File: config.mk
export PLATFORM = asap7
export DESIGN_NAME = sy_fifo_ctrl
export DESIGN_NICKNAME = d
export VERILOG_FILES = /design/src/rtl/sy_fifo_ctrl.sv
export SDC_FILE = /design/constraint.sdc
export NUM_CORES = 1
export LEC_CHECK = 0
export ABC_AREA = 1
export ABC_CLOCK_PERIOD_IN_PS = 340
export CAP_MARGIN = 20
export CELL_PAD_IN_SITES_DETAIL_PLACEMENT = 0
export CELL_PAD_IN_SITES_GLOBAL_PLACEMENT = 1
export CORE_MARGIN = 1.2
export CORE_UTILIZATION = 45
export CORNER = TC
export CTS_BUF_LIST = BUFx4_ASAP7_75t_R
export DETAILED_ROUTE_END_ITERATION = 10
export DONT_BUFFER_PORTS = 1
export MAX_ROUTING_LAYER = M5
export PLACE_DENSITY_LB_ADDON = 0.1
export SYNTH_ARGS = -nofsm -noshare
export SYNTH_HDL_FRONTEND = slang
export SYNTH_SLANG_ARGS = --single-unit
File: constraint.sdc
# times in ps, capacitances in fF
create_clock -name clk -period 340 [get_ports clk]
set_input_delay 51 -clock clk [delete_from_list [all_inputs] [get_ports clk]]
set_output_delay 51 -clock clk [all_outputs]
set_load 5 [all_outputs]
File: src/rtl/sy_fifo_ctrl.sv
// Synchronous FIFO controller driving an sy_dpram: pointers, occupancy, flags and RAM strobes.
// Optional sticky overflow/underflow outputs are compiled in with `define SY_FIFO_ERR_FLAG_EN.
module sy_fifo_ctrl #(
  parameter int WD = 8,
  parameter int DP = 16,
  parameter int AD = clogb2(DP)
) (
  input  logic          clk,
  input  logic          rst_n,
  input  logic          wr_en,
  input  logic [WD-1:0] wr_data,
  input  logic          rd_en,
  output logic          full,
  output logic          empty,
  output logic [AD:0]   count,
  output logic          rd_valid,
  output logic          ram_cs_n,
  output logic          ram_wr_n,
  output logic          ram_rd_n,
  output logic [WD-1:0] ram_din_b,
  output logic [AD-1:0] ram_addr_b,
  output logic [AD-1:0] ram_addr_a
`ifdef SY_FIFO_ERR_FLAG_EN
  ,
  output logic          ovf,
  output logic          udf
`endif
);

  function automatic int clogb2(input int value);
    int v;
    int r;
    r = 0;
    v = value - 1;
    while (v > 0) begin
      r = r + 1;
      v = v >> 1;
    end
    return r;
  endfunction

  localparam logic [AD:0] DP_CNT  = (AD+1)'(DP);
  localparam logic [AD:0] ONE_CNT = (AD+1)'(1);

  logic [AD:0] wptr;
  logic [AD:0] rptr;
  logic [AD:0] count_next;
  logic        wr_go;
  logic        rd_go;

  // Accepts use the registered flags, so a same-cycle push+pop on empty only writes.
  assign wr_go = wr_en & ~full;
  assign rd_go = rd_en & ~empty;

  assign ram_wr_n   = ~wr_go;
  assign ram_rd_n   = ~rd_go;
  assign ram_cs_n   = ~rst_n;
  assign ram_din_b  = wr_data;
  assign ram_addr_b = wptr[AD-1:0];
  assign ram_addr_a = rptr[AD-1:0];

  always_comb begin
    count_next = count;
    case ({wr_go, rd_go})
      2'b10:   count_next = count + ONE_CNT;
      2'b01:   count_next = count - ONE_CNT;
      default: count_next = count;
    endcase
  end

  always_ff @(posedge clk or negedge rst_n) begin
    if (!rst_n) begin
      wptr     <= '0;
      rptr     <= '0;
      count    <= '0;
      full     <= 1'b0;
      empty    <= 1'b1;
      rd_valid <= 1'b0;
    end else begin
      if (wr_go) wptr <= wptr + ONE_CNT;
      if (rd_go) rptr <= rptr + ONE_CNT;
      count    <= count_next;
      full     <= (count_next == DP_CNT);
      empty    <= (count_next == '0);
      rd_valid <= rd_go;
    end
  end

  // Wrap bits are kept for debug visibility; the flags are derived from count.
  logic unused_wrap;
  assign unused_wrap = wptr[AD] ^ rptr[AD];

`ifdef SY_FIFO_ERR_FLAG_EN
  always_ff @(posedge clk or negedge rst_n) begin
    if (!rst_n) begin
      ovf <= 1'b0;
      udf <= 1'b0;
    end else begin
      if (wr_en && full)  ovf <= 1'b1;
      if (rd_en && empty) udf <= 1'b1;
    end
  end
`endif

endmodule

==> impl_metrics.toml, run 1 <==
[global_route]
grt_pass1_wl_um = 347
grt_pass1_vias = 764
grt_start_max_net_pins = 17
grt_use_total_pct = 5.87
grt_overflow = 0

[worst_setup_path]
critPathArrivalTime_ps = 332
r2r-start = "full$_DFF_PN0_"
worstPathCellList = "AND2x2 > NOR2x2 > FAx1 > INVx1 > AND5x1 > NOR2x1 > XOR2x2 > NOR2x1"
cp.required_ps = 375
critPathTopFamily = "simple AND/OR/NAND/NOR gates"
max_stage_delay_ps = 61
cpMostUsedCell = "NOR2x1"
startpoint = "full$_DFF_PN0_"
worst-path-max-fanout = 5
slowest_stage = "DFFASRHQNx1"
critPathKind = "reg -> reg"
cp-start-kind = "flip-flop"
crit_path_end_kind = "flip-flop"
crit_buf_inv = 1

[floorplan]
dieArea_sq_um = 63.3
core-area_sq_um = 29.7
die_height_um = 7.95
start_util_pct = 46.7
dieWidth_um = 7.95
num_io_pins = 39
rows = 20

[power_and_ir_drop]
ir_drop_v = 0.00948
power.share.switching_pct = 47.1
p_comb_share_pct = 56.8
p_int_mw = 0.179
switchingPower_mw = 0.160
p_per_area_nw_per_um2 = 21400
power.clock.fraction_pct = 10.1
p_seq_share_pct = 33.0
p_leak_nw = 8.75

[drt]
wl_m2_um = 71
drt_iter0_markers = 5
top_layer = "M5"
drt_wl_total_um = 210
routed_via_density = 4.85
drc_errors = 0
dr_wl_m4_um = 26
vias = 747
wl_per_cell_um = 1.36
ant_nets = 0
wl_m3_um = 95
first_pass_iters = 2

[synth]
syn_inst = 99
seq_area_frac_synth_pct = 43.7
synth_cell_type_count = 21
syn_area_sq_um = 13.9
syn_avg_cell_area_sq_um = 0.140
async_flop_share_pct = 100
yosys_register_bits = 16
yosysWarningCount = 1
synth_ff_type = "DFFASRHQNx1"

[sta]
slew_viol_final = 0
slew_headroom_pct = 77.5
min_period_ps = 297
fin_worst_skew_ps = 2.54
fin_crit_sh_pct = 87.4
fmax_mhz = 3370
rsz0062_at_grt = "no"
hold_viol = 0
finalSetupTns_ps = 0
setup_viol = 0
worst_pin_slew_ps = 71.9

[clocking]
clock_latency_ps = 50
cts_htree_levels = 1
root_buffer = "BUFx4"
cts_setup_buffers = 0
cts_tree = "built"
cts_buffers = 3
clkTransAtPathRegs_ps = 20
clkSinkCount = 16
clockBufferDepth = 2

[finish]
nets = 128
layout_commonest_cell = "INVx1"
regArea_sq_um = 6.07
design_area_sq_um = 15.8
mostFrequentLayoutCells = "INVx1, DFFASRHQNx1, TIEHIx1"
fillers = 188
multi_input_area_sq_um = 6.08
area_delta_synth_final_pct = 14.0
antenna_cells = 0
drive_above_1_share_pct = 24.6

[worst_hold_path]
hold_class = "in -> async"

[placement]
portBuffers = 0
placed_cell_area_sq_um = 15.4
gp_congestion = 0.461
dp_hpwl_um = 171

[outcome]
status = "finished clean"

[job]
maxCapViolCount = 0
==> Yosys cell counts (all sizes together), types with 2 or more instances <==
master | number | share of area (%)
NOR3 | 2 | 2.3
OAI21 | 6 | 5.0
NAND2 | 10 | 7.1
DFFASRHQN | 16 | 44
BUF | 9 | 4.8
AND2 | 3 | 1.9
XOR2 | 13 | 15
INV | 23 | 7.4
NOR2 | 8 | 5.5
AOI21 | 3 | 2.5
==> cells by family (layout without fill, tap and decap cells) <==
kind of cell,after synthesis,count (layout),synth area share (%)
flops,16,16,43.7
fa+ha+maj,1,1,1.47
xor+xnor,13,13,15.1
compound gates,9,9,7.56
buf+inv,32,32,12.2
simple gates,27,27,19.6
other cells,1,16,0.315
==> timing repair <==
| item | 4_1_cts | 5_1_grt |
|---|---|---|
| gates resized for setup | 0 | 0 |
| endpoints found under the hold margin | 16 | 0 |
| hold buffers | 1 | 0 |
==> flip-flops by register name, summed over array words and instances, names as in the netlist <==
signal	flops
count	5
rd_valid	1
rptr	4
empty	1
wptr	4
full	1
==> routing by layer <==
layer  up-vias  GRT usage, %
M6           0             -
M1         292             -
M5           0          2.78
M2         390          8.35
M4          29          2.71
M3          36          8.50
M7           -             -
==> per-stage QoR <==
stage | cells | hold WS, ps | total power [mW] | util (%) | worst slack, ps
CTS | 154 | 5.62 | 0.343 | 53.2 | 41.8
global route | 154 | 6.09 | 0.354 | 53.2 | 30.4
finish | 154 | 4.74 | 0.339 | 53.2 | 42.9
global placement | 149 | 26.6 | 0.307 | 51.7 | 45.4
detailed placement | 149 | 26.9 | 0.307 | 51.7 | 41.4
floorplan | 114 | 24.3 | 0.294 | - | 28.0
==> path summary, 6_finish.rpt <==
| check | cells past startpoint | slack (ps) | endpoint |
|---|---|---|---|
| setup / recovery | 8 | 43 | empty$_DFF_PN1_ |
| hold / removal | 1 | 5 | rptr[0]$_DFFE_PN0P_ |
| setup reg to reg | 8 | 43 | empty$_DFF_PN1_ |
| hold reg to reg | 2 | 75 | count[0]$_DFF_PN0_ |
| max in group asynchronous | 1 | 293 | empty$_DFF_PN1_ |
| min in group clk | 2 | 35 | wptr[0]$_DFFE_PN0P_ |
==> layout make-up <==
| class | instances | area share [%] |
|---|---|---|
| Multi-Input combinational cell | 50 | 38.4 |
| Sequential cell | 16 | 38.3 |
| Tap cell | 40 | 7.37 |
| Inverter | 23 | 6.45 |
| Tie cell | 16 | 4.42 |
| Timing Repair Buffer | 5 | 2.67 |
| Clock buffer | 3 | 1.94 |
| Clock inverter | 1 | 0.369 |
==> power by group through the flow <==
stage	Clock (mW)	Sequential [mW]	Combinational (mW)
floorplan	0	0.109	0.185
global placement	0	0.114	0.194
detailed placement	0	0.114	0.193
CTS	0.0356	0.112	0.195
global route	0.0369	0.114	0.203
finish	0.0343	0.112	0.193
(Power assumes the default switching activity.)
==> run 2, diff against run 1 <==
--- a/config.mk
+++ b/config.mk
@@ -11,13 +11,13 @@
 export CELL_PAD_IN_SITES_DETAIL_PLACEMENT = 0
 export CELL_PAD_IN_SITES_GLOBAL_PLACEMENT = 1
 export CORE_MARGIN = 1.2
-export CORE_UTILIZATION = 45
+export CORE_UTILIZATION = 49
 export CORNER = TC
 export CTS_BUF_LIST = BUFx4_ASAP7_75t_R
 export DETAILED_ROUTE_END_ITERATION = 10
 export DONT_BUFFER_PORTS = 1
 export MAX_ROUTING_LAYER = M5
-export PLACE_DENSITY_LB_ADDON = 0.1
+export PLACE_DENSITY = 0.87
 export SYNTH_ARGS = -nofsm -noshare
 export SYNTH_HDL_FRONTEND = slang
 export SYNTH_SLANG_ARGS = --single-unit
==> run 2 against run 1 <==
  * Wire length grew 0.95%
  * Global-route usage grew 0.41 points
  * Clock power grew 1%
  * Sequential share of layout area grew 0.14 points
  * Register-to-register slack is essentially flat
  * Fmax shrank 0.43%
  * Clock-buffer cell count is the same
  * Critical path depth is the same
  * Final area shrank 0.37%
==> impl_metrics.toml, run 2 (same netlist as run 1, synthesis figures left out) <==
[drt]
routed_via_density = 5.04
ant_nets = 0
wl_per_cell_um = 1.39
drt_iter0_markers = 29
first_pass_iters = 3
drt_wl_total_um = 212
vias = 766
drc_errors = 0

[sta]
slew_viol_final = 0
min_period_ps = 298
worst_pin_slew_ps = 70.4
slew_headroom_pct = 78.0
fin_worst_skew_ps = 2.25
rsz0062_at_grt = "no"
hold_viol = 0
fmax_mhz = 3350
whs_ps = 3.48
finalWorstSetupSlack_ps = 41.7
setup_viol = 0
finalSetupTns_ps = 0
fin_crit_sh_pct = 87.7

[worst_setup_path]
cp-start-kind = "flip-flop"
worstPathCellList = "AND2x2 > NOR2x2 > FAx1 > INVx1 > AND5x1 > NOR2x1 > XOR2x2 > NOR2x1"
cp.required_ps = 375
r2r-start = "full$_DFF_PN0_"
startpoint = "full$_DFF_PN0_"
critPathKind = "reg -> reg"
crit_path_end_kind = "flip-flop"
critPathArrivalTime_ps = 333
max_stage_delay_ps = 62
slowest_stage = "DFFASRHQNx1"
cpMostUsedCell = "NOR2x1"
worst-path-max-fanout = 5
crit_buf_inv = 1
critPathTopFamily = "simple AND/OR/NAND/NOR gates"

[worst_hold_path]
hold_class = "in -> async"

[power_and_ir_drop]
p_per_area_nw_per_um2 = 21600
p_leak_nw = 8.75
p_total_mw = 0.340
ir_drop_v = 0.00964

[global_route]
grt_pass1_wl_um = 354
grt_use_total_pct = 6.28
grt_start_max_net_pins = 17
grt_overflow = 0
busiest_layer = "M3"
grt_use_m2_pct = 8.42
use_m4_pct = 2.17
grt_pass1_vias = 789
grt_util_m3_pct = 9.13

[placement]
dp.cells = 147
dp_slack_ps = 41.2
dp_hpwl_um = 173
portBuffers = 0
gp_congestion = 0.484
placed_cell_area_sq_um = 15.3

[finish]
final_util_pct = 58.7
largest_reg_flops = 5
regMostFlops = "count"
fin_cells = 152
area_delta_synth_final_pct = 13.6
drive_above_1_share_pct = 24.6
nets = 128
mostFrequentLayoutCells = "INVx1, DFFASRHQNx1, TIEHIx1"
design_area_sq_um = 15.8
antenna_cells = 0
top_regs = "count (5), rptr (4), wptr (4)"
layout_commonest_cell = "INVx1"

[floorplan]
start_util_pct = 51.7
dieWidth_um = 7.72
dieArea_sq_um = 59.6
rows = 19
core-area_sq_um = 26.9
die_height_um = 7.72
num_io_pins = 39

[outcome]
status = "finished clean"

[clocking]
cts_tree = "built"
cts_htree_levels = 1
clkTransAtPathRegs_ps = 20
clockBufferDepth = 2
cts_buffers = 3
root_buffer = "BUFx4"
clkSinkCount = 16
clock_latency_ps = 50

[job]
maxCapViolCount = 0
## run 2: cell counts in the layout (fill, tap and decap cells not counted)
Identical to the previous run, type by type.
## run 2: routing by layer
metal / part of all wire (%) / vias to the layer above / wire (um)
M7: 0 / - / 0
M6: 0 / 0 / 0
M5: 12 / 0 / 26
M4: 9.9 / 33 / 21
M3: 47 / 42 / 99
M2: 31 / 400 / 65
M1: - / 291 / -
## run 2: power by group
group / internal [mW] / switching, mW
logic: 0.0707 / 0.123
registers: 0.0917 / 0.0201
clock network: 0.0167 / 0.0180
total: 0.179 / 0.161
## run 2: area by class of cell
cell class / instances / area, sq um
tap: 38 / 1.11
tie: 16 / 0.700
timing repair buffer: 5 / 0.423
sequential: 16 / 6.07
fill: 142 / 11.1
clock inverter: 1 / 0.0583
multi-input combinational: 50 / 6.08
clock buffer: 3 / 0.306
inverter: 23 / 1.02
## run 2: path summary, 6_finish.rpt
kind,end,slack (ps),depth (start not counted)
min in group clk,wptr[0]$_DFFE_PN0P_,35,2
hold / removal,count[1]$_DFF_PN0_,3,1
setup / recovery,empty$_DFF_PN1_,42,8
setup reg to reg,empty$_DFF_PN1_,42,8
hold reg to reg,count[0]$_DFF_PN0_,76,2
max in group asynchronous,empty$_DFF_PN1_,294,1
## run 2: repair_timing
action | in CTS | in global routing
endpoints found under the setup margin | 0 | 0
endpoints found under the hold margin | 16 | 0
hold buffers | 1 | 0
setup buffers | 0 | 0
gates resized for setup | 0 | 0
==> run 3, diff against run 2 <==
--- a/config.mk
+++ b/config.mk
@@ -6,11 +6,11 @@
 export NUM_CORES = 1
 export LEC_CHECK = 0
 export ABC_AREA = 1
-export ABC_CLOCK_PERIOD_IN_PS = 340
+export ABC_CLOCK_PERIOD_IN_PS = 312
 export CAP_MARGIN = 20
 export CELL_PAD_IN_SITES_DETAIL_PLACEMENT = 0
 export CELL_PAD_IN_SITES_GLOBAL_PLACEMENT = 1
-export CORE_MARGIN = 1.2
+export CORE_MARGIN = 1
 export CORE_UTILIZATION = 49
 export CORNER = TC
 export CTS_BUF_LIST = BUFx4_ASAP7_75t_R
@@ -18,6 +18,7 @@
 export DONT_BUFFER_PORTS = 1
 export MAX_ROUTING_LAYER = M5
 export PLACE_DENSITY = 0.87
+export SLEW_MARGIN = 30
 export SYNTH_ARGS = -nofsm -noshare
 export SYNTH_HDL_FRONTEND = slang
 export SYNTH_SLANG_ARGS = --single-unit
==> constraint.sdc (replaced) <==
# times in ps, capacitances in fF
create_clock -name clk -period 312 [get_ports clk]
set_input_delay 46.8 -clock clk [delete_from_list [all_inputs] [get_ports clk]]
set_output_delay 46.8 -clock clk [all_outputs]
set_load 5 [all_outputs]
==> run 3 against run 2 <==
  * Cell count rose by 1.3%
  * Clock skew rose by 0.56 ps
  * Die area is 10% lower
  * Sequential share of layout area shrank 0.39 points
  * Utilization barely moved
  * First-iteration DRC count shrank 55%
  * Wire length down 0.94%
  * Largest cell class unchanged
  * Largest power group unchanged
==> impl_metrics.toml, run 3 (same netlist as run 1, synthesis figures left out) <==
[outcome]
status = "finished clean"

[global_route]
grt_overflow = 0
grt_start_max_net_pins = 17
busiest_layer = "M3"
grt_pass1_vias = 804
grt_use_total_pct = 7.24
grt_util_m3_pct = 10.6
grt_pass1_wl_um = 353
grt_use_m2_pct = 9.63
use_m4_pct = 2.74

[placement]
portBuffers = 0
dp_hpwl_um = 166
gp_congestion = 0.543
dp_slack_ps = 10.8

[finish]
largest_reg_flops = 5
regMostFlops = "count"
layout_commonest_cell = "INVx1"
area_delta_synth_final_pct = 14.7
mostFrequentLayoutCells = "INVx1, DFFASRHQNx1, TIEHIx1"
fillers = 158
final_util_pct = 58.6
top_regs = "count (5), rptr (4), wptr (4)"
drive_above_1_share_pct = 25.9
antenna_cells = 0
nets = 130

[sta]
min_period_ps = 303
worst_pin_slew_ps = 72.4
setup_viol = 0
fmax_mhz = 3300
finalWorstSetupSlack_ps = 8.75
hold_viol = 0
fin_worst_skew_ps = 2.80
fin_crit_sh_pct = 97.2
rsz0062_at_grt = "no"
slew_headroom_pct = 77.4
finalSetupTns_ps = 0
slew_viol_final = 0

[power_and_ir_drop]
p_per_area_nw_per_um2 = 23500
p_total_mw = 0.374
p_leak_nw = 8.93
ir_drop_v = 0.00998

[drt]
wl_per_cell_um = 1.36
drt_wl_total_um = 210
routed_via_density = 5.07
first_pass_iters = 2
drc_errors = 0
vias = 781
drt_iter0_markers = 13
ant_nets = 0

[clocking]
clockBufferDepth = 2
clkTransAtPathRegs_ps = 20
cts_setup_buffers = 0
cts_htree_levels = 1
root_buffer = "BUFx4"
clkSinkCount = 16
cts_tree = "built"
clock_latency_ps = 51
cts_buffers = 3

[worst_setup_path]
worstSetupEndpoint = "empty$_DFF_PN1_"
startpoint = "full$_DFF_PN0_"
crit_path_end_kind = "flip-flop"
critPathArrivalTime_ps = 336
r2r-end = "empty$_DFF_PN1_"
cp-start-kind = "flip-flop"
worst-path-max-fanout = 5
ff2ff_setup_slack_ps = 9
r2r-start = "full$_DFF_PN0_"
cp.required_ps = 345
critPathKind = "reg -> reg"
rr_worst_depth = 8

[floorplan]
die_height_um = 7.32
rows = 19
num_io_pins = 39
dieWidth_um = 7.32
dieArea_sq_um = 53.6
start_util_pct = 51.1
core-area_sq_um = 27.1

[job]
maxCapViolCount = 0

[worst_hold_path]
hold_class = "in -> async"
==> run 3: cell types whose count changed in the layout (fill, tap and decap cells not counted) <==
| cell | delta |
|---|---|
| BUFx3 | +1 |
| BUFx2 | +1 |
==> run 3: worst max-delay path, cell delays in order, from the launching register on <==
cell and delay, ps:
DFFASRHQNx1 62, AND2x2 33, NOR2x2 22, FAx1 35, INVx1 25, AND5x1 46
NOR2x1 18, XOR2x2 32, NOR2x1 12
==> run 3: power breakdown <==
group	total, mW	internal [mW]	leakage (nW)	switching (mW)
Clock	0.0383	0.0182	0.409	0.0201
Combinational	0.216	0.0793	5.69	0.137
Sequential	0.119	0.0999	2.83	0.0193
==> run 3: what timing repair did <==
action / 4_1_cts / 5_1_grt
endpoints found under the hold margin: 16 / 0
hold buffers: 2 / 0
gates resized for setup: 0 / 0
==> run 3: worst min path at each step <==
stage	endpoint	cells past startpoint
3_5_place_dp	empty$_DFF_PN1_	0
3_3_place_gp	empty$_DFF_PN1_	0
5_1_grt	count[1]$_DFF_PN0_	2
4_1_cts	count[1]$_DFF_PN0_	2
2_1_floorplan	empty$_DFF_PN1_	0
6_report	count[0]$_DFF_PN0_	2
==> run 3: metrics by stage <==
stage / hold slack [ps] / std cells / instance area, sq um
2_1_floorplan: 20.1 / 114 / 14.5
3_3_place_gp: 23.4 / 148 / 15.4
3_5_place_dp: 23.0 / 148 / 15.4
4_1_cts: 16.0 / 154 / 15.9
5_1_grt: 16.1 / 154 / 15.9
6_report: 15.4 / 154 / 15.9
==> run 3: per-layer routing <==
metal	wire length, um	up-vias
M5	24	0
M1	-	295
M6	0	0
M7	0	-
M4	22	36
M3	95	37
M2	67	413
==> run 3: final cells by class <==
type	count	area [sq um]	area share [%]
tap	38	1.11	6.96
clock buffer	3	0.306	1.92
tie	16	0.700	4.40
clock inverter	1	0.0583	0.366
multi-input combinational	50	6.08	38.2
sequential	16	6.07	38.1
timing repair buffer	7	0.583	3.66
inverter	23	1.02	6.41
